## src/rtl/mem_boot_loader_pkg.sv

```systemverilog
// Shared types and defaults for the BRAM boot loader: FSM state encoding
// and the BRAM depth derived from the byte-address width.
package mem_boot_loader_pkg;

    typedef enum logic [2:0] {
        ST_IDLE   = 3'd0,
        ST_LOAD_D = 3'd1,
        ST_LOAD_I = 3'd2,
        ST_SETTLE = 3'd3,
        ST_RUN    = 3'd4
    } loader_state_t;

    localparam int DEFAULT_DATA_WIDTH = 32;
    localparam int DEFAULT_ADDR_WIDTH = 10;

    // BRAMs are word-organised but byte-addressed, so two address bits are dropped.
    function automatic int depth_words(input int addr_width);
        return 1 << (addr_width - 2);
    endfunction

endpackage

```

## src/rtl/mem_boot_loader_word_ctr.sv

```systemverilog
// Word index counter shared by the data and instruction regions; wraps to
// zero on the handshake that writes the last word of a region.
module loader_word_ctr #(
    parameter int CNT_WIDTH = 9
) (
    input  logic                 clk,
    input  logic                 rst,
    input  logic                 clear,
    input  logic                 inc,
    input  logic [CNT_WIDTH-1:0] limit,
    output logic [CNT_WIDTH-1:0] index,
    output logic                 last
);

    assign last = (index == (limit - CNT_WIDTH'(1)));

    always_ff @(posedge clk) begin
        if (rst) begin
            index <= '0;
        end else if (clear || (inc && last)) begin
            index <= '0;
        end else if (inc) begin
            index <= index + CNT_WIDTH'(1);
        end
    end

endmodule

```

## src/rtl/mem_boot_loader.sv

```systemverilog
// Boot loader: streams words into the data then instruction BRAM, holds the
// core in stall until both regions are written, then releases it.
module mem_boot_loader
    import mem_boot_loader_pkg::*;
#(
    parameter int DATA_WIDTH = DEFAULT_DATA_WIDTH,
    parameter int ADDR_WIDTH = DEFAULT_ADDR_WIDTH,
    parameter int CNT_WIDTH  = ADDR_WIDTH - 1
) (
    input  logic                  clk,
    input  logic                  rst,
    input  logic                  start,
    input  logic                  abort,
    input  logic [CNT_WIDTH-1:0]  d_count,
    input  logic [CNT_WIDTH-1:0]  i_count,
    input  logic [DATA_WIDTH-1:0] s_data,
    input  logic                  s_valid,
    output logic                  s_ready,
    output logic [ADDR_WIDTH-1:0] i_w_addr,
    output logic [DATA_WIDTH-1:0] i_w_dat,
    output logic                  i_w_enb,
    output logic [ADDR_WIDTH-1:0] d_w_addr,
    output logic [DATA_WIDTH-1:0] d_w_dat,
    output logic                  d_w_enb,
    output logic                  d_bram_init_done,
    output logic                  pc_stall,
    output logic                  busy,
    output logic                  done,
    output logic                  err
);

    // One extra bit so a count equal to the depth compares correctly.
    localparam logic [CNT_WIDTH:0] DEPTH = (CNT_WIDTH + 1)'(depth_words(ADDR_WIDTH));

    loader_state_t         state, next_state;
    logic [CNT_WIDTH-1:0]  d_len, i_len;
    logic [CNT_WIDTH-1:0]  index, limit;
    logic                  last;
    logic                  handshake;
    logic                  start_ok;
    logic                  overflow;
    logic                  ctr_clear;
    logic                  ctr_inc;
    logic [ADDR_WIDTH-1:0] word_addr;

    assign s_ready   = (state == ST_LOAD_D) || (state == ST_LOAD_I);
    assign handshake = s_valid && s_ready;
    assign overflow  = ({1'b0, d_count} > DEPTH) || ({1'b0, i_count} > DEPTH);
    assign start_ok  = start && !abort && ((state == ST_IDLE) || (state == ST_RUN));
    assign limit     = (state == ST_LOAD_D) ? d_len : i_len;
    assign ctr_inc   = handshake && !abort;
    assign word_addr = ADDR_WIDTH'({index, 2'b00});

    assign pc_stall         = (state != ST_RUN);
    assign done             = (state == ST_RUN);
    assign busy             = (state == ST_LOAD_D) || (state == ST_LOAD_I) || (state == ST_SETTLE);
    assign d_bram_init_done = (state == ST_LOAD_I) || (state == ST_SETTLE) || (state == ST_RUN);

    loader_word_ctr #(
        .CNT_WIDTH(CNT_WIDTH)
    ) u_word_ctr (
        .clk  (clk),
        .rst  (rst),
        .clear(ctr_clear),
        .inc  (ctr_inc),
        .limit(limit),
        .index(index),
        .last (last)
    );

    always_comb begin
        next_state = state;
        ctr_clear  = 1'b0;
        if (abort) begin
            next_state = ST_IDLE;
            ctr_clear  = 1'b1;
        end else begin
            case (state)
                ST_IDLE, ST_RUN: begin
                    if (start) begin
                        ctr_clear = 1'b1;
                        if (overflow)            next_state = ST_IDLE;
                        else if (d_count != '0)  next_state = ST_LOAD_D;
                        else if (i_count != '0)  next_state = ST_LOAD_I;
                        else                     next_state = ST_SETTLE;
                    end
                end
                ST_LOAD_D: begin
                    if (handshake && last)
                        next_state = (i_len != '0) ? ST_LOAD_I : ST_SETTLE;
                end
                ST_LOAD_I: begin
                    if (handshake && last) next_state = ST_SETTLE;
                end
                ST_SETTLE: next_state = ST_RUN;
                default:   next_state = ST_IDLE;
            endcase
        end
    end

    always_ff @(posedge clk) begin
        if (rst) begin
            state <= ST_IDLE;
            d_len <= '0;
            i_len <= '0;
            err   <= 1'b0;
        end else begin
            state <= next_state;
            if (start_ok) begin
                err <= overflow;
                if (!overflow) begin
                    d_len <= d_count;
                    i_len <= i_count;
                end
            end
        end
    end

    // BRAM ports are registered: each accepted word lands one cycle later.
    always_ff @(posedge clk) begin
        if (rst) begin
            d_w_enb  <= 1'b0;
            d_w_addr <= '0;
            d_w_dat  <= '0;
            i_w_enb  <= 1'b0;
            i_w_addr <= '0;
            i_w_dat  <= '0;
        end else begin
            d_w_enb <= ctr_inc && (state == ST_LOAD_D);
            i_w_enb <= ctr_inc && (state == ST_LOAD_I);
            if (ctr_inc && (state == ST_LOAD_D)) begin
                d_w_addr <= word_addr;
                d_w_dat  <= s_data;
            end
            if (ctr_inc && (state == ST_LOAD_I)) begin
                i_w_addr <= word_addr;
                i_w_dat  <= s_data;
            end
        end
    end

endmodule

```

## config.mk

```make
export PLATFORM = asap7
export DESIGN_NAME = mem_boot_loader
export DESIGN_NICKNAME = d
export VERILOG_FILES = /design/src/rtl/mem_boot_loader_pkg.sv /design/src/rtl/mem_boot_loader_word_ctr.sv /design/src/rtl/mem_boot_loader.sv
export SDC_FILE = /design/constraint.sdc
export NUM_CORES = 1
export LEC_CHECK = 0
export ABC_AREA = 0
export BUFFER_PORTS_ARGS = -buffer_cell BUFx4_ASAP7_75t_R
export CAP_MARGIN = 20
export CORE_ASPECT_RATIO = 0.7
export CORE_MARGIN = 1.5
export CORE_UTILIZATION = 40
export CORNER = BC
export CTS_CLUSTER_DIAMETER = 5
export DETAILED_ROUTE_END_ITERATION = 8
export GPL_ROUTABILITY_DRIVEN = 0
export GPL_TIMING_DRIVEN = 0
export SYNTH_ARGS = -nofsm -noshare
export SYNTH_HDL_FRONTEND = slang
export SYNTH_HIERARCHICAL = 1
export SYNTH_MINIMUM_KEEP_SIZE = 0
export SYNTH_SLANG_ARGS = --single-unit
export TNS_END_PERCENT = 100
```

## constraint.sdc

```tcl
# times in ps, capacitances in fF
create_clock -name clk -period 650 [get_ports clk]
set_input_delay 130 -clock clk [delete_from_list [all_inputs] [get_ports clk]]
set_output_delay 130 -clock clk [all_outputs]
set_load 3 [all_outputs]
```

## asap7_excerpts/config.mk

```make
# Excerpt of asap7/config.mk
# A value set with ?= is a default, which the design's own settings replace.
export DONT_USE_CELLS          = *x1p*_ASAP7* *xp*_ASAP7*
export DONT_USE_CELLS          += SDF* ICG*
export IO_PLACER_H             ?= M4
export IO_PLACER_V             ?= M5
export MIN_ROUTING_LAYER       ?= M2
export MIN_CLK_ROUTING_LAYER   ?= M4
export MAX_ROUTING_LAYER       ?= M7
```

## asap7_excerpts/tech.lef

```lef
# Excerpt of asap7/lef/asap7_tech_1x_201209.lef
LAYER M1
  TYPE ROUTING ;
  DIRECTION VERTICAL ;
  PITCH 0.036 ;
  WIDTH 0.018 ;
END M1
LAYER M2
  TYPE ROUTING ;
  DIRECTION HORIZONTAL ;
  WIDTH 0.018 ;
  PITCH 0.045 0.036 ;
END M2
LAYER M3
  TYPE ROUTING ;
  DIRECTION VERTICAL ;
  PITCH 0.036 ;
  WIDTH 0.018 ;
END M3
LAYER M4
  TYPE ROUTING ;
  DIRECTION HORIZONTAL ;
  PITCH 0.048 ;
  WIDTH 0.024 ;
END M4
LAYER M5
  TYPE ROUTING ;
  DIRECTION VERTICAL ;
  PITCH 0.048 ;
  WIDTH 0.024 ;
END M5
LAYER M6
  TYPE ROUTING ;
  DIRECTION HORIZONTAL ;
  PITCH 0.064 ;
  WIDTH 0.032 ;
END M6
LAYER M7
  TYPE ROUTING ;
  DIRECTION VERTICAL ;
  PITCH 0.064 ;
  WIDTH 0.032 ;
  TYPE ROUTING ;
  DIRECTION VERTICAL ;
END M7
# Excerpt of asap7/lef/asap7sc7p5t_28_R_1x_220121a.lef
SITE asap7sc7p5t
  CLASS CORE ;
  SIZE 0.054 BY 0.270 ;
END asap7sc7p5t
```

## asap7_excerpts/setRC.tcl

```tcl
# Excerpt of asap7/setRC.tcl
# kohm/um and fF/um, for estimates until the routed wires are extracted.
set_layer_rc -layer M2 -resistance 4.62311E-02 -capacitance 1.84542E-01
set_layer_rc -layer M3 -resistance 3.63251E-02 -capacitance 1.53955E-01
set_layer_rc -layer M4 -resistance 2.03083E-02 -capacitance 1.89434E-01
set_layer_rc -layer M5 -resistance 1.93005E-02 -capacitance 1.71593E-01
set_layer_rc -layer M6 -resistance 1.18619E-02 -capacitance 1.76146E-01
set_layer_rc -layer M7 -resistance 1.25311E-02 -capacitance 1.47030E-01
set_wire_rc -signal -resistance 3.23151E-02 -capacitance 1.73323E-01
set_wire_rc -clock -resistance 5.13971E-02 -capacitance 1.44549E-01
```

## asap7_excerpts/cells.lib

```liberty
/* Excerpt of the cell library that the flow read, with its values unchanged. It holds, for a
   selection of cell families, the type with the most total area after synthesis (run 1). It also
   covers part of the worst setup path after synthesis (run 1). Delay tables are given for some arcs
   of that path. Units and nominal conditions, the same in each file, are given once. Other cells,
   attributes and tables are omitted. */
/* asap7/lib/NLDM/asap7sc7p5t_INVBUF_RVT_FF_nldm_220122.lib.gz */
library (asap7sc7p5t_INVBUF_RVT_FF_nldm_211120) {
  delay_model : table_lookup;
  capacitive_load_unit (1,ff);
  leakage_power_unit : "1pW";
  time_unit : "1ps";
  voltage_unit : "1V";
  nom_temperature : 0;
  nom_voltage : 0.77;
  operating_conditions (PVT_0P77V_0C) {
    process : 1;
    temperature : 0;
    voltage : 0.77;
  }
  lu_table_template (delay_template_7x7_x1) {
    variable_1 : input_net_transition;
    variable_2 : total_output_net_capacitance;
  }
  cell (BUFx2_ASAP7_75t_R) {
    area : 0.0729;
    pin (Y) {
      direction : output;
      function : "A";
      timing () {
        related_pin : "A";
        timing_sense : positive_unate;
        timing_type : combinational;
        cell_fall (delay_template_7x7_x1) {
          index_1 ("5, 10, 20, 40, 80, 160, 320");
          index_2 ("1.44, 2.88, 5.76, 11.52, 23.04, 46.08, 92.16");
          values ( \
            "13.3951, 15.6055, 19.421, 26.363, 39.8217, 66.6058, 120.096", \
            "15.033, 17.2451, 21.0313, 27.9712, 41.4448, 68.2199, 121.71", \
            "18.1586, 20.3794, 24.1683, 31.066, 44.5322, 71.325, 124.821", \
            "22.9131, 25.2633, 29.1814, 36.1697, 49.6531, 76.4239, 129.922", \
            "29.5341, 32.0679, 36.0939, 43.2757, 56.7233, 83.4518, 136.725", \
            "38.7051, 41.5085, 45.8997, 53.2235, 66.7106, 93.3994, 146.873", \
            "51.8613, 55.0698, 59.9474, 67.7138, 81.4166, 108.192, 161.789" \
          );
        }
      }
    }
    pin (A) {
      direction : input;
      capacitance : 0.577042;
    }
  }
  cell (INVx1_ASAP7_75t_R) {
    area : 0.04374;
    leakage_power () {
      value : 32.6162;
    }
    pin (Y) {
      direction : output;
      function : "!A";
    }
    pin (A) {
      direction : input;
      capacitance : 0.683716;
    }
  }
}
/* asap7/lib/NLDM/asap7sc7p5t_OA_RVT_FF_nldm_211120.lib.gz */
library (asap7sc7p5t_OA_RVT_FF_nldm_211120) {
  cell (OA211x2_ASAP7_75t_R) {
    area : 0.11664;
    leakage_power () {
      value : 109.87;
    }
    pin (Y) {
      direction : output;
      function : "(A1 * B * C) + (A2 * B * C)";
    }
    pin (A1) {
      direction : input;
      capacitance : 0.541166;
    }
    pin (A2) {
      direction : input;
      capacitance : 0.570419;
    }
    pin (B) {
      direction : input;
      capacitance : 0.437017;
    }
    pin (C) {
      direction : input;
      capacitance : 0.447261;
    }
  }
}
/* asap7/lib/NLDM/asap7sc7p5t_SIMPLE_RVT_FF_nldm_211120.lib.gz */
library (asap7sc7p5t_SIMPLE_RVT_FF_nldm_250407) {
  lu_table_template (delay_template_7x7) {
    variable_1 : input_net_transition;
    variable_2 : total_output_net_capacitance;
  }
  cell (NAND2x1_ASAP7_75t_R) {
    area : 0.08748;
    cell_leakage_power : 73.0228;
    leakage_power () {
      value : 73.0228;
    }
    pin (Y) {
      direction : output;
      function : "(!A) + (!B)";
    }
    pin (A) {
      direction : input;
      capacitance : 1.07898;
    }
    pin (B) {
      direction : input;
      capacitance : 1.08055;
    }
  }
  cell (OR4x1_ASAP7_75t_R) {
    area : 0.10206;
    cell_leakage_power : 68.2901;
    leakage_power () {
      value : 68.2901;
    }
    pin (Y) {
      direction : output;
      function : "(A) + (B) + (C) + (D)";
    }
    pin (A) {
      direction : input;
      capacitance : 0.65693;
    }
    pin (B) {
      direction : input;
      capacitance : 0.613645;
    }
    pin (C) {
      direction : input;
      capacitance : 0.612334;
    }
    pin (D) {
      direction : input;
      capacitance : 0.630443;
    }
  }
  cell (OR5x1_ASAP7_75t_R) {
    area : 0.11664;
    pin (Y) {
      direction : output;
      function : "(A) + (B) + (C) + (D) + (E)";
      timing () {
        related_pin : "A";
        timing_sense : positive_unate;
        timing_type : combinational;
        cell_fall (delay_template_7x7) {
          index_1 ("5, 10, 20, 40, 80, 160, 320");
          index_2 ("0.72, 1.44, 2.88, 5.76, 11.52, 23.04, 46.08");
          values ( \
            "24.8194, 27.9999, 33.1568, 41.6579, 56.3827, 83.6684, 137.092", \
            "25.8202, 29.002, 34.1527, 42.6577, 57.3906, 84.6676, 138.089", \
            "28.3299, 31.511, 36.6507, 45.1517, 59.8698, 87.1713, 140.596", \
            "33.325, 36.5633, 41.723, 50.2192, 64.9971, 92.2677, 145.692", \
            "40.8286, 43.9722, 49.1674, 57.8134, 72.8704, 100.342, 153.745", \
            "52.126, 55.4229, 60.6812, 69.2225, 84.1494, 111.89, 165.642", \
            "69.5679, 73.1669, 78.7508, 87.554, 102.501, 129.991, 183.79" \
          );
        }
      }
    }
    pin (A) {
      direction : input;
      capacitance : 0.56734;
    }
    pin (B) {
      direction : input;
      capacitance : 0.522478;
    }
    pin (C) {
      direction : input;
      capacitance : 0.520474;
    }
    pin (D) {
      direction : input;
      capacitance : 0.52088;
    }
    pin (E) {
      direction : input;
      capacitance : 0.561649;
    }
  }
  cell (XNOR2x2_ASAP7_75t_R) {
    area : 0.16038;
    pin (Y) {
      direction : output;
      function : "(A * B) + (!A * !B)";
      timing () {
        related_pin : "B";
        timing_sense : non_unate;
        timing_type : combinational;
        cell_rise (delay_template_7x7) {
          index_1 ("5, 10, 20, 40, 80, 160, 320");
          index_2 ("1.44, 2.88, 5.76, 11.52, 23.04, 46.08, 92.16");
          values ( \
            "20.2804, 22.5535, 26.6155, 34.3538, 49.5949, 79.9903, 140.713", \
            "21.748, 24.0141, 28.081, 35.8203, 51.0566, 81.4498, 142.173", \
            "24.3823, 26.647, 30.717, 38.4573, 53.7024, 84.1071, 144.818", \
            "27.984, 30.251, 34.3231, 42.0639, 57.2969, 87.6904, 148.423", \
            "33.1852, 35.4639, 39.5367, 47.2814, 62.5536, 92.9038, 153.617", \
            "40.6356, 42.9341, 47.0218, 54.7773, 70.0252, 100.459, 161.107", \
            "51.6216, 53.9281, 58.0407, 65.8239, 81.1063, 111.496, 172.279" \
          );
        }
      }
    }
    pin (A) {
      direction : input;
      capacitance : 1.08224;
    }
    pin (B) {
      direction : input;
      capacitance : 1.01434;
    }
  }
}
/* asap7/lib/NLDM/asap7sc7p5t_SEQ_RVT_FF_nldm_220123.lib */
library (asap7sc7p5t_SEQ_RVT_FF_nldm_220123) {
  cell (DFFHQNx1_ASAP7_75t_R) {
    area : 0.2916;
    leakage_power () {
      value : 150.698;
    }
    pin (QN) {
      direction : output;
      function : "IQN";
    }
    pin (CLK) {
      direction : input;
      capacitance : 0.52201;
    }
    pin (D) {
      direction : input;
      capacitance : 0.62135;
    }
    ff (IQN,IQNN) {
      clocked_on : "CLK";
      next_state : "!D";
    }
  }
}
```

* Use of the excerpt's cells after synthesis (run 1)
** Instances and area
- DFFHQNx1 :: count 113, total area 32.951 µm²
- OA211x2 :: count 100, total area 11.664 µm²
- NAND2x1 :: count 97, total area 8.486 µm²
- INVx1 :: count 120, total area 5.249 µm²
- OR4x1 :: count 23, total area 2.347 µm²
- BUFx2 :: count 27, total area 1.968 µm²
- XNOR2x2 :: count 11, total area 1.764 µm²
- OR5x1 :: count 9, total area 1.050 µm²
- other types (28) :: count 108, total area 11.795 µm²
- total :: count 608, total area 77.274 µm²

* Worst setup path after synthesis (run 1), arc by arc
No wires, ideal clock.
** Start of the path
- Path kind :: in2reg
- Input arrival :: 130.0 ps
** Arc by arc
- INVx1 :: pins A to Y, transitions rise to fall, input slew 0.0 ps, load 1.12 fF, arc delay 4.2 ps, output arrival 134.2 ps
- OR5x1 :: pins E to Y, transitions fall to fall, input slew 6.1 ps, load 0.69 fF, arc delay 31.6 ps, output arrival 165.8 ps
- BUFx3 :: pins A to Y, transitions fall to fall, input slew 11.2 ps, load 7.24 fF, arc delay 19.7 ps, output arrival 185.5 ps
- BUFx2 :: pins A to Y, transitions fall to fall, input slew 15.2 ps, load 6.71 fF, arc delay 23.8 ps, output arrival 209.3 ps
- NAND2x1 :: pins A to Y, transitions fall to rise, input slew 19.6 ps, load 1.91 fF, arc delay 15.9 ps, output arrival 225.2 ps
- INVx1 :: pins A to Y, transitions rise to fall, input slew 18.9 ps, load 3.06 fF, arc delay 14.4 ps, output arrival 239.7 ps
- OR5x1 :: pins A to Y, transitions fall to fall, input slew 18.7 ps, load 3.50 fF, arc delay 38.2 ps, output arrival 277.8 ps
- OR5x1 :: pins E to Y, transitions fall to fall, input slew 25.8 ps, load 1.54 fF, arc delay 38.0 ps, output arrival 315.8 ps
- XNOR2x2 :: pins B to Y, transitions fall to rise, input slew 16.1 ps, load 0.65 fF, arc delay 22.1 ps, output arrival 337.9 ps
- AND3x2 :: pins C to Y, transitions rise to rise, input slew 6.7 ps, load 0.62 fF, arc delay 19.4 ps, output arrival 357.4 ps
** At the end point
- Arrival time :: 357.4 ps
- Required time :: 634.7 ps
- Setup slack :: 277.4 ps

==> run summary, run 1 <==
The flow ran to the end, and the final reports show no timing, DRC or antenna violations. The worst pin sits at a relative slew slack of 0.821. The first detailed-routing pass ran for 4 iterations. The largest delay contributor family on the critical path is simple AND/OR/NAND/NOR gates. The critical path crosses 16 cells after its start point. The slowest cell on the critical path is OR4x2.

The main combinational cell family by area after synthesis is simple AND/OR/NAND/NOR gates. The number of max-capacitance violations reported came out at 0. The simple-gate portion of the synthesized area came out at 0.223. Between clock sinks in the finished design, the worst skew comes to 3.62 ps. TritonCTS built the clock tree.

The number of DRC markers after the initial detailed-route iteration came out at 187. The count of nets left with antenna violations once routing finished came out at 0. The final route contains 6007 vias. At the pin with the least slew margin, the transition time is 57.2 ps. The synthesized-area fraction occupied by xor and xnor cells is 0.0270. The M3 wire length came out at 781 um. The area fraction in compound gates after synthesis was 0.200. The areal power density over the cells came out at 7770 nW/um^2. The post-cts sizing count is 0. The fraction of the cycle the final worst path needs is 0.604.

Of the cells placed in the final design, the portion with a size suffix greater than 1 is 0.476. The share of synthesized cell area in full adder, half adder and majority cells came out at 0. The portion of total power attributed to combinational logic is 0.151. The global-route congestion overflow total came out at 0. The repair_antennas step left the layout with diodes totalling 0.

The wire length of the first global-routing pass is 2960 um. The area of the core came out at 188 um^2. The internal power component is 0.000597 W. The floorplan die area is 287 um^2. The worst hold path belongs to the class reg2reg. The number of placement rows is 42. For this run, the register share of the synthesized area comes to 0.426. The via count of the first global-routing pass was 5793.

Along the worst path, the maximum fanout reaches 10. The net switching power figure came out at 0.000186 W. The total global routing track utilization came out at 0.0811. The area growth from synthesis to layout is 30.3%.

After detailed routing, the number of vias per cell comes to 6.91. The final count of pins violating max slew is 0. Hold is met by 40.8 ps.

The final critical-path required period is 393 ps. The post-CTS setup buffer count is 0. The register-to-register setup slack came out at 257 ps. The total CTS buffers is 17.

After detailed routing, the average wire length per cell comes to 2.18 um. Ranked by total cell area, the synthesized netlist is headed by DFFHQNx1 (43%), OA211x2 (15%), NAND2x1 (11%), INVx1 (6.8%), OR4x1 (3.0%). The number of hold-repair buffers added at the cts stage is 0. For this run, the leading register cell type out of synthesis is DFFHQNx1. For the worst setup path, the data required time is 702 ps.

Of the total power, registers draw 0.358. In this run the cell area of the synthesized design comes to 77.3 um^2. The HPWL reported at the end of detailed placement came out at 1480 um.

The critical path goes through BUFx3, INVx1, AND3x1, BUFx2, BUFx2, OA21x2, BUFx3, OR4x2, XNOR2x2, OR3x1, OR3x1, NOR2x1, NAND2x1, AO32x1, AO221x1, OAI22x1. CTS placed an instance of BUFx4 at the clock tree root. The clock sink count is 113. The count of pins on the block boundary is 147. The initial utilization of the core area, before any placement, comes to 0.411.

The mean instance size in the synthesized netlist came out at 0.127 um^2. The termination of the worst setup path is state[0]. The width of the die is 19.6 um. Setup violations remaining at the end of the flow were counted as 0. The leakage power came out at 71.1 nW.

The arrival time of data at the critical path endpoint came out at 445 ps. After clock tree synthesis, the clock-pin slew on the worst setup and hold paths is 11 ps. The cell depth of the worst min-delay path is 1. The clock latency on the worst-skew pair came out at 61 ps. The area fraction of the dominant cell type after synthesis came out at 0.426. The total routed wirelength is 1900 um. The async set-reset flop share out of synthesis is 0. The worst register-to-register path ends at state[0].

The worst register-to-register path begins at state[0]. The vertical die dimension is 14.6 um. Of the total power, the share spent switching nets is 0.237. During synthesis, Yosys emitted a total of 33 warnings. The number of filler cells placed in the layout is 1000. Setup repair after global routing left no endpoint under its margin. Static timing analysis puts the maximum clock frequency at 2550 MHz. The setup TNS came out at 0 ps.

The routed length on M2 is 797 um. The number of buffers and inverters on the critical path is 5. The fraction of power consumed by the clock network is 0.491. STA classifies the critical path startpoint as a register.

STA classifies the critical path endpoint as a register. The worst stage delay on the critical path came out at 40 ps. The M4 wire length is 238 um. In this run the most critical hold path is launched from err.

Counting instances in the post-synthesis netlist gives the leading cell types as INVx1 (120), DFFHQNx1 (113), OA211x2 (100). The number of buffers on the longest clock path came out at 2. The number of hold violations in the final report came out at 0. During placement, the flow inserted port buffers numbering 142.

The cell type contributing the most total cell area after synthesis is DFFHQNx1. The DRC violations left came out at 0. The final layout net count is 827.

The instance count of the mapped netlist is 608. The maximum number of pins on one net before global-route repair is 17. The most numerous cell in the Yosys netlist is INVx1.

The count of H-tree levels built during CTS is 4. The synthesized netlist contains 36 unique library cells. The number of synthesized register bits came out at 113.

The worst IR drop on VDD is 0.00370 V. For the worst flop-to-flop path, the logic depth is 16. The start point of the critical path is state[0].

The type of the worst setup path is reg2reg.
-- power by group through the flow --
| stage | registers [W] | logic [W] | clock network (W) |
|---|---|---|---|
| floorplan | 0.000288 | 0.0000841 | 0 |
| global placement | 0.000288 | 0.000117 | 0 |
| detailed placement | 0.000288 | 0.000118 | 0 |
| CTS | 0.000281 | 0.000118 | 0.000387 |
| global route | 0.000281 | 0.000124 | 0.000398 |
| finish | 0.000280 | 0.000118 | 0.000385 |
-- cells in the final DEF, fill, tap and decap left out, types with 4 or more instances in the layout --
cell type,n
AND3x1,6
AND4x2,5
AO21x1,4
BUFx10,16
BUFx2,28
BUFx24,4
BUFx3,16
BUFx4,143
DFFHQNx1,113
INVx1,120
INVx3,4
NAND2x1,97
NOR2x1,7
NOR3x1,5
OA211x2,100
OA21x2,17
OR3x1,10
OR4x1,23
OR4x2,4
OR5x1,9
TIELOx1,4
XNOR2x2,11
-- through the flow --
stage               instance area, um^2  setup WS, ps  cells  power [W]   util
finish                              101           257    869   0.000783  0.536
global placement                   94.3           240    837   0.000405  0.502
CTS                                 101           261    869   0.000786  0.536
floorplan                          77.4           277    611   0.000372      -
detailed placement                 94.3           239    837   0.000406  0.502
global route                        101           244    869   0.000802  0.536
-- worst reg2reg max path: cells and delay by family (launching register included) --
| family | cells | stage delay, ps |
|---|---|---|
| compound gates | 4 | 86 |
| xor+xnor | 1 | 23 |
| buf+inv | 5 | 110 |
| flops | 1 | 36 |
| simple gates | 6 | 128 |
-- layer usage --
metal / track usage / vias up / part of all wire
M7: 0 / - / 0
M6: 0 / 0 / 0
M5: 0.0262 / 0 / 0.042
M4: 0.0509 / 94 / 0.13
M3: 0.136 / 381 / 0.41
M2: 0.187 / 3178 / 0.42
M1: - / 2354 / -
-- state kept, by name (all words and copies together), names as in the netlist --
name,cells
d_w_dat,32
i_w_dat,32
d_len,9
i_len,9
u_word_ctr/index,9
d_w_addr,8
i_w_addr,8
state,3
d_w_enb,1
err,1
i_w_enb,1
-- worst min-delay path by stage --
stage,to,slack (ps)
2_1_floorplan,err,39
3_3_place_gp,err,40
3_5_place_dp,err,40
4_1_cts,err,41
5_1_grt,err,42
6_report,err,41
-- layout make-up --
class | instances | area (um^2) | area share
multi-input cells | 325 | 34.7 | 0.345
flip-flops and latches | 113 | 33.0 | 0.327
repair buffers | 142 | 14.5 | 0.144
clock buffers | 25 | 5.77 | 0.0573
inverters | 120 | 5.25 | 0.0521
plain buffers | 49 | 4.30 | 0.0427
well taps | 84 | 2.45 | 0.0243
clock inverters | 7 | 0.598 | 0.00594
tie cells | 4 | 0.175 | 0.00174
-- cells by family (layout without fill, tap and decap cells) --
kind of cell	count (synthesis)	after routing
xor+xnor	13	13
buf+inv	169	343
other cells	1	4
simple gates	179	179
compound gates	133	133
flops	113	113
(Power assumes the default switching activity.)
==> inputs of run 2 (changes only) <==
--- a/config.mk
+++ b/config.mk
@@ -5,7 +5,7 @@
 export SDC_FILE = /design/constraint.sdc
 export NUM_CORES = 1
 export LEC_CHECK = 0
-export ABC_AREA = 0
+export ABC_AREA = 1
 export BUFFER_PORTS_ARGS = -buffer_cell BUFx4_ASAP7_75t_R
 export CAP_MARGIN = 20
 export CORE_ASPECT_RATIO = 0.7
@@ -16,6 +16,7 @@
 export DETAILED_ROUTE_END_ITERATION = 8
 export GPL_ROUTABILITY_DRIVEN = 0
 export GPL_TIMING_DRIVEN = 0
+export PLACE_DENSITY = 0.66
 export SYNTH_ARGS = -nofsm -noshare
 export SYNTH_HDL_FRONTEND = slang
 export SYNTH_HIERARCHICAL = 1
==> constraint.sdc (replaced) <==
# times in ps, capacitances in fF
create_clock -name clk -period 320 [get_ports clk]
set_input_delay 64 -clock clk [delete_from_list [all_inputs] [get_ports clk]]
set_output_delay 64 -clock clk [all_outputs]
set_load 3 [all_outputs]
==> run 2 against run 1 <==
  * The run now ends with setup timing unresolved
  * Sequential power up 100%
  * Design area up 6.2%
  * Final cell count up 6.8%
  * Largest power group unchanged
  * Hold slack worse by 23 ps
  * Sequential share of layout area down 1.9 points
  * Fmax up 22%
  * Clock power up 96%
  * Wire length down 4.4%
  * Worst setup slack worse by 260 ps
  * Via count down 2.0%
  * Register-to-register slack worse by 260 ps
  * Critical endpoint unchanged
==> run summary, run 2 <==
The sequential cell area is 33.0 um^2. The number of buffers added on ports is 142. The signal on the critical path passes through INVx4, NAND3x2, BUFx6f, BUFx12f, AO21x1, BUFx6f, NOR2x2, NAND2x2, NOR2x2, XOR2x2, XOR2x1, NOR2x1, NAND2x1, INVx1, NAND2x1, AOI21x1, INVx1, NOR2x1, AOI21x1. Summing all multi-input logic gate instances after layout gives 39.4 um^2.

The run finished, with violations left. The final worst-path setup slack is -1.82 ps. The clock latency on the worst-skew pair is 62 ps. The fraction of the cycle the final worst path needs came out at 1.01.

The number of vias per cell came out at 6.34. The worst IR drop on VDD is 0.00522 V. The first-pass iteration count of the detailed router is 4. The initial utilization of the core area, before any placement, comes to 0.412.

For the pin with the worst max-slew slack, the measured transition is 80.4 ps. TritonCTS built the clock tree. The type of the worst setup path is reg2reg. In the final layout, the registers with the most flip-flops are d_w_dat (32), i_w_dat (32).

The floorplan die area came out at 299 um^2. The number of hold violations in the final report is 0. The final reports fail on setup timing. The maximum fanout encountered on the critical timing path came out at 7. The layout overhead on the synthesized area came out at 31.6%. The category of the worst setup path launch point is a register. OpenSTA, run right after detailed placement, puts the worst setup slack at -39.6 ps.

In this run the core area contains 43 standard-cell rows. The mean instance size in the synthesized netlist came out at 0.126 um^2. The total number of vias came out at 5885. The HPWL reported at the end of detailed placement is 1420 um. The count of nets left with antenna violations after detail routing came out at 0. The top cell types in the final layout, fill and taps aside, are BUFx4 (144), INVx1 (117), DFFHQNx1 (110). The count of pins on the block boundary is 147. The final count of pins violating max slew came to 0. The width of the die is 20.0 um.

The average wire length per cell after detail routing is 1.95 um. The kind of end point of the critical path is a register. The arrival time of data at the critical path endpoint is 376 ps. The most common library cell in the layout ignoring fill and taps is BUFx4.

For this design, the slowest cell found on the critical path is DFFHQNx2. In the routed design, unresolved DRC markers number 0. The routed design could run at a clock period as short as 322 ps. For this run, the slowest stage of the critical path takes 47 ps.

The final worst clock skew is 4.12 ps. The longest clock path from root to sink contains 2 buffers. The final layout net count came out at 884. The instance count of the mapped netlist came out at 645.

The core region is 197 um^2. Counting the fill cells in the layout gives 1012. STA puts the critical path data required time at 374 ps. The global-route congestion overflow total came out at 0. Static timing analysis puts the maximum clock frequency at 3110 MHz. The number of DRC markers after the initial detailed-route iteration came out at 63. The register clock-pin slew on the reported worst setup and hold paths came out at 12 ps.

The share of cells above drive strength 1 is 0.443. The type of the most critical hold path is in2reg. The vertical die dimension came out at 14.9 um. After the flow finishes, the layout carries non-filler instances totaling 928. The final layout contains routed wiring with a total length of 1810 um. The antenna diode count is 0. Setup violations remaining at the end of the flow were counted as 1. The total of warnings raised by yosys is 33. The clock sink count came out at 113.

The total global routing track utilization came out at 0.0734. The number of clock buffers added by TritonCTS is 17. The H-tree was split into 4 levels. The worst pin sits at a relative slew slack of 0.749.

The via count of the first global-routing pass is 5710. The maximum number of pins on one net before global-route repair is 20. Across all register-to-register paths, the minimum setup slack is -2 ps. The netlist area before placement came out at 81.3 um^2. The wire length of the first global-routing pass is 2840 um. The cell at the root of the clock tree is BUFx4.

The number of max-capacitance violations reported came out at 0. The leakage power came out at 77.1 nW. Setup repair after global routing could not meet its margin everywhere. In this run the power density over the cells is 14300 nW/um^2. The final total power is 0.00154 W. In this run, placement finished with an instance count of 876.
[run 2: cell types whose count changed in the layout (fill, tap and decap cells not counted), moves of 13 or more]
cell	delta
NOR2x1	+58
OAI21x1	+29
OR4x1	-23
OA211x2	-20
AND2x2	+17
OA21x2	-16
BUFx6f	+13
[run 2: cell type report]
class                   count  area share
well taps                  86      0.0234
clock buffers              22      0.0481
clock inverters            10     0.00927
plain buffers              37      0.0372
inverters                 121      0.0506
flip-flops and latches    113       0.308
repair buffers            162       0.153
tie cells                   4     0.00164
multi-input cells         373       0.368
[run 2: report_power, final]
part	total [W]	internal [W]	switching [W]
Combinational	0.000215	0.000109	0.000106
Sequential	0.000566	0.000556	0.0000102
Clock	0.000754	0.000484	0.000270
[run 2: final timing paths]
check,start,to,cells past startpoint
setup / recovery,state[0],state[0],19
hold / removal,rst,d_w_enb,2
setup reg to reg,state[0],state[0],19
hold reg to reg,d_len[5],d_len[5],2
[run 2: critical path, delay by kind of cell, from the launching register on]
kind | cells | cell delay [ps]
xor gates and xnor gates | 2 | 43
and+or+nand+nor | 8 | 101
AOI/OAI and AO/OA | 3 | 38
buffers and inverters | 6 | 76
DFF | 1 | 47
[run 2: routing by layer]
layer	wire length, um	up-vias	global-route usage
M4	169	104	0.0328
M3	764	316	0.127
M2	787	3084	0.173
M5	90	0	0.0290
M6	0	0	0
M1	-	2381	-
M7	0	-	0
[run 2: stage by stage]
stage	cell area [um^2]	TNS, ps	utilization	hold WS, ps
detailed placement	98.7	-320	0.500	49.7
floorplan	81.7	-25.5	-	48.6
global route	107	-45.3	0.542	15.8
finish	107	-1.82	0.542	17.7
CTS	107	-2.85	0.540	16.5
global placement	98.7	-279	0.500	50.2
[run 2: what timing repair did]
| item | in CTS | in global routing |
|---|---|---|
| endpoints found under the setup margin | 12 | 12 |
| hold buffers | 0 | 0 |
| cloned | 1 | 1 |
| pin swaps | 9 | 13 |
| setup buffers | 17 | 2 |
| resized for setup | 4 | 2 |
| hold endpoints to repair | 0 | 0 |
==> inputs of run 3 (changes only) <==
--- a/config.mk
+++ b/config.mk
@@ -8,7 +8,7 @@
 export ABC_AREA = 1
 export BUFFER_PORTS_ARGS = -buffer_cell BUFx4_ASAP7_75t_R
 export CAP_MARGIN = 20
-export CORE_ASPECT_RATIO = 0.7
+export CORE_ASPECT_RATIO = 1.75
 export CORE_MARGIN = 1.5
 export CORE_UTILIZATION = 40
 export CORNER = BC
==> run 3 against run 2 <==
  * The run now ends clean
  * Sequential share of layout area decreased by 0.28 points
  * Final cell count grew 5.8%
  * Largest power group unchanged
  * Combinational power about the same
==> run summary, run 3 (synthesized netlist as in run 2, its figures left out) <==
The data required time of the worst path is 372 ps. The number of buffers added on ports is 142. The final cell utilization of the core is 0.539.

The largest registers in the layout are d_w_dat (32), i_w_dat (32). In this run the static leakage power is 76.5 nW. The antenna diode count is 0. The relative slew slack came out at 0.764. The maximum number of pins on one net before global-route repair is 17. Setup violations remaining at the end of the flow were counted as 0.

The share of cells above drive strength 1 came out at 0.443. The type of the worst setup path is reg2reg. The register clock-pin slew on the reported worst setup and hold paths came out at 10 ps. For the final routed database, the setup TNS stands at 0 ps.

The maximum fanout encountered on the critical timing path came out at 6. The layout overhead on the synthesized area is 32.8%. TritonCTS built the clock tree. Among all stages on the critical path, the largest delay is contributed by DFFHQNx2. The floorplan die area is 301 um^2. The filler-free cell count of the finished design came out at 982.

The arrival time of data at the critical path endpoint is 372 ps. The DRC violations left came out at 0. The total routed wirelength came out at 1780 um. The final layout net count is 888. The number of placement rows is 69. The final count of pins violating max slew came to 0.

The timing-limited maximum frequency came out at 3130 MHz. Dividing the detail-routed via count by the number of cells gives 5.72. The area of the core came out at 200 um^2.

The final worst-path setup slack came out at 0.796 ps. After filler insertion, the fill cell instance count of the layout stands at 1066. The vertical die dimension is 21.9 um. No sink is reached through more buffers than the 2 on the longest clock path.

The clock sink count is 113. The most numerous cell type found on the critical path is NOR2x1. The initial cell density of the core is 0.406. The count of H-tree levels built during CTS is 4. The first-pass iteration count of the detailed router is 4. The average wire length per cell after detail routing is 1.81 um.

The clock latency on the worst-skew pair came out at 61 ps. The worst IR drop on VDD came out at 0.00623 V. The worst setup path is launched from a register. Clock tree synthesis selected as its root buffer the cell BUFx4. Walking the worst path, the cells encountered are NAND3x2, BUFx6f, BUFx3, NOR2x1, AO21x1, BUFx6f, NOR2x2, NAND2x2, NOR2x2, XOR2x2, XOR2x1, NOR2x1, NAND2x1, INVx1, NAND2x1, AOI21x1, INVx1, NOR2x1, AOI21x1.

The slew at the pin closest to its max-slew limit is 75.6 ps. Leaving out fill and tap cells, the most frequent cell in the layout is BUFx4. The width of the die is 13.8 um. The flow ran to the end, and the final reports show no timing, DRC or antenna violations. The finished cells cover 108 um^2. The final worst clock skew is 3.44 ps. The global-route congestion overflow total came out at 0. The worst stage delay on the critical path is 52 ps.

The number of hold violations in the final report came out at 0. Setup repair after global routing could not meet its margin everywhere. The total number of vias came out at 5620. Once detail routing completed, the nets flagged for antenna violations numbered 0. The wire length of the first global-routing pass came out at 2870 um.

In the layout the commonest cells are BUFx4 (143), INVx1 (117), DFFHQNx1 (110). The via count of the first global-routing pass is 5751. Summing all placed instances gives a cell area of 100 um^2. The HPWL reported at the end of detailed placement came out at 1450 um. The total global routing track utilization is 0.0729. The post-placement worst setup slack is -33.5 ps.

The total CTS buffers is 17. Power spread over the standard cell area amounts to 13500 nW/um^2. In this run, the number of DRC markers left after iteration 0 of detailed routing was 70. The post-placement cell count is 928.

The smallest clock period supported by the final layout is computed as 319 ps. The type of the most critical hold path is in2reg. Of the available clock period, the critical path in the final layout requires 0.998. The count of pins on the block boundary is 147. The number of max-capacitance violations reported came out at 0. The worst setup path is captured at a register.
==> run 3: per-stage QoR <==
stage          hold WS [ps]  total power [W]
3_5_place_dp           49.6         0.000784
3_3_place_gp           49.7         0.000782
4_1_cts                20.1          0.00146
5_1_grt                19.0          0.00149
2_1_floorplan          48.6         0.000721
6_report               21.3          0.00146
==> run 3: worst max-delay path, delay by kind of cell (launching register included) <==
kind	cells	cell delay, ps
AND/OR/NAND/NOR	9	99
buffers and inverters	5	68
flip-flops	1	52
XOR/XNOR	2	44
AO/OA/AOI/OAI	3	41
==> run 3: timing repair <==
item / CTS / global route
setup buffers: 8 / 16
pin swaps: 7 / 15
cloned: 0 / 0
gates resized for setup: 5 / 3
hold buffers: 0 / 0
setup endpoints to repair: 12 / 6
==> run 3: area by class of cell <==
cell class	count	area (um^2)	share of cell area
Multi-Input combinational cell	372	39.2	0.363
Tie cell	4	0.175	0.00162
Clock inverter	1	0.0729	0.000675
Timing Repair Buffer	166	16.6	0.154
Clock buffer	29	5.38	0.0498
Buffer	38	4.13	0.0382
Tap cell	138	4.02	0.0373
Sequential cell	113	33.0	0.306
Inverter	121	5.41	0.0501
==> run 3: final timing paths <==
| check | startpoint | end | slack, ps | cells after the start |
|---|---|---|---|---|
| worst min register to register | d_len[5] | d_len[5] | 50 | 2 |
| worst max register to register | state[2] | state[0] | 0.8 | 19 |
| worst max-delay path | state[2] | state[0] | 0.8 | 19 |
| worst min-delay path | rst | d_w_enb | 21 | 2 |
==> run 3: where the power goes <==
group          switching, W  leakage (nW)  internal (W)
Sequential        0.0000100          18.7      0.000557
Clock              0.000217          5.06      0.000460
Combinational      0.000105          52.7      0.000110
Total              0.000332          76.5       0.00113
==> run 3: layer usage <==
layer | track usage | vias up | wire length, um
M7 | 0 | - | 0
M6 | 0 | 0 | 0
M5 | 0.0267 | 0 | 71
M4 | 0.0231 | 71 | 104
M3 | 0.165 | 241 | 955
M2 | 0.136 | 2923 | 644
M1 | - | 2385 | -
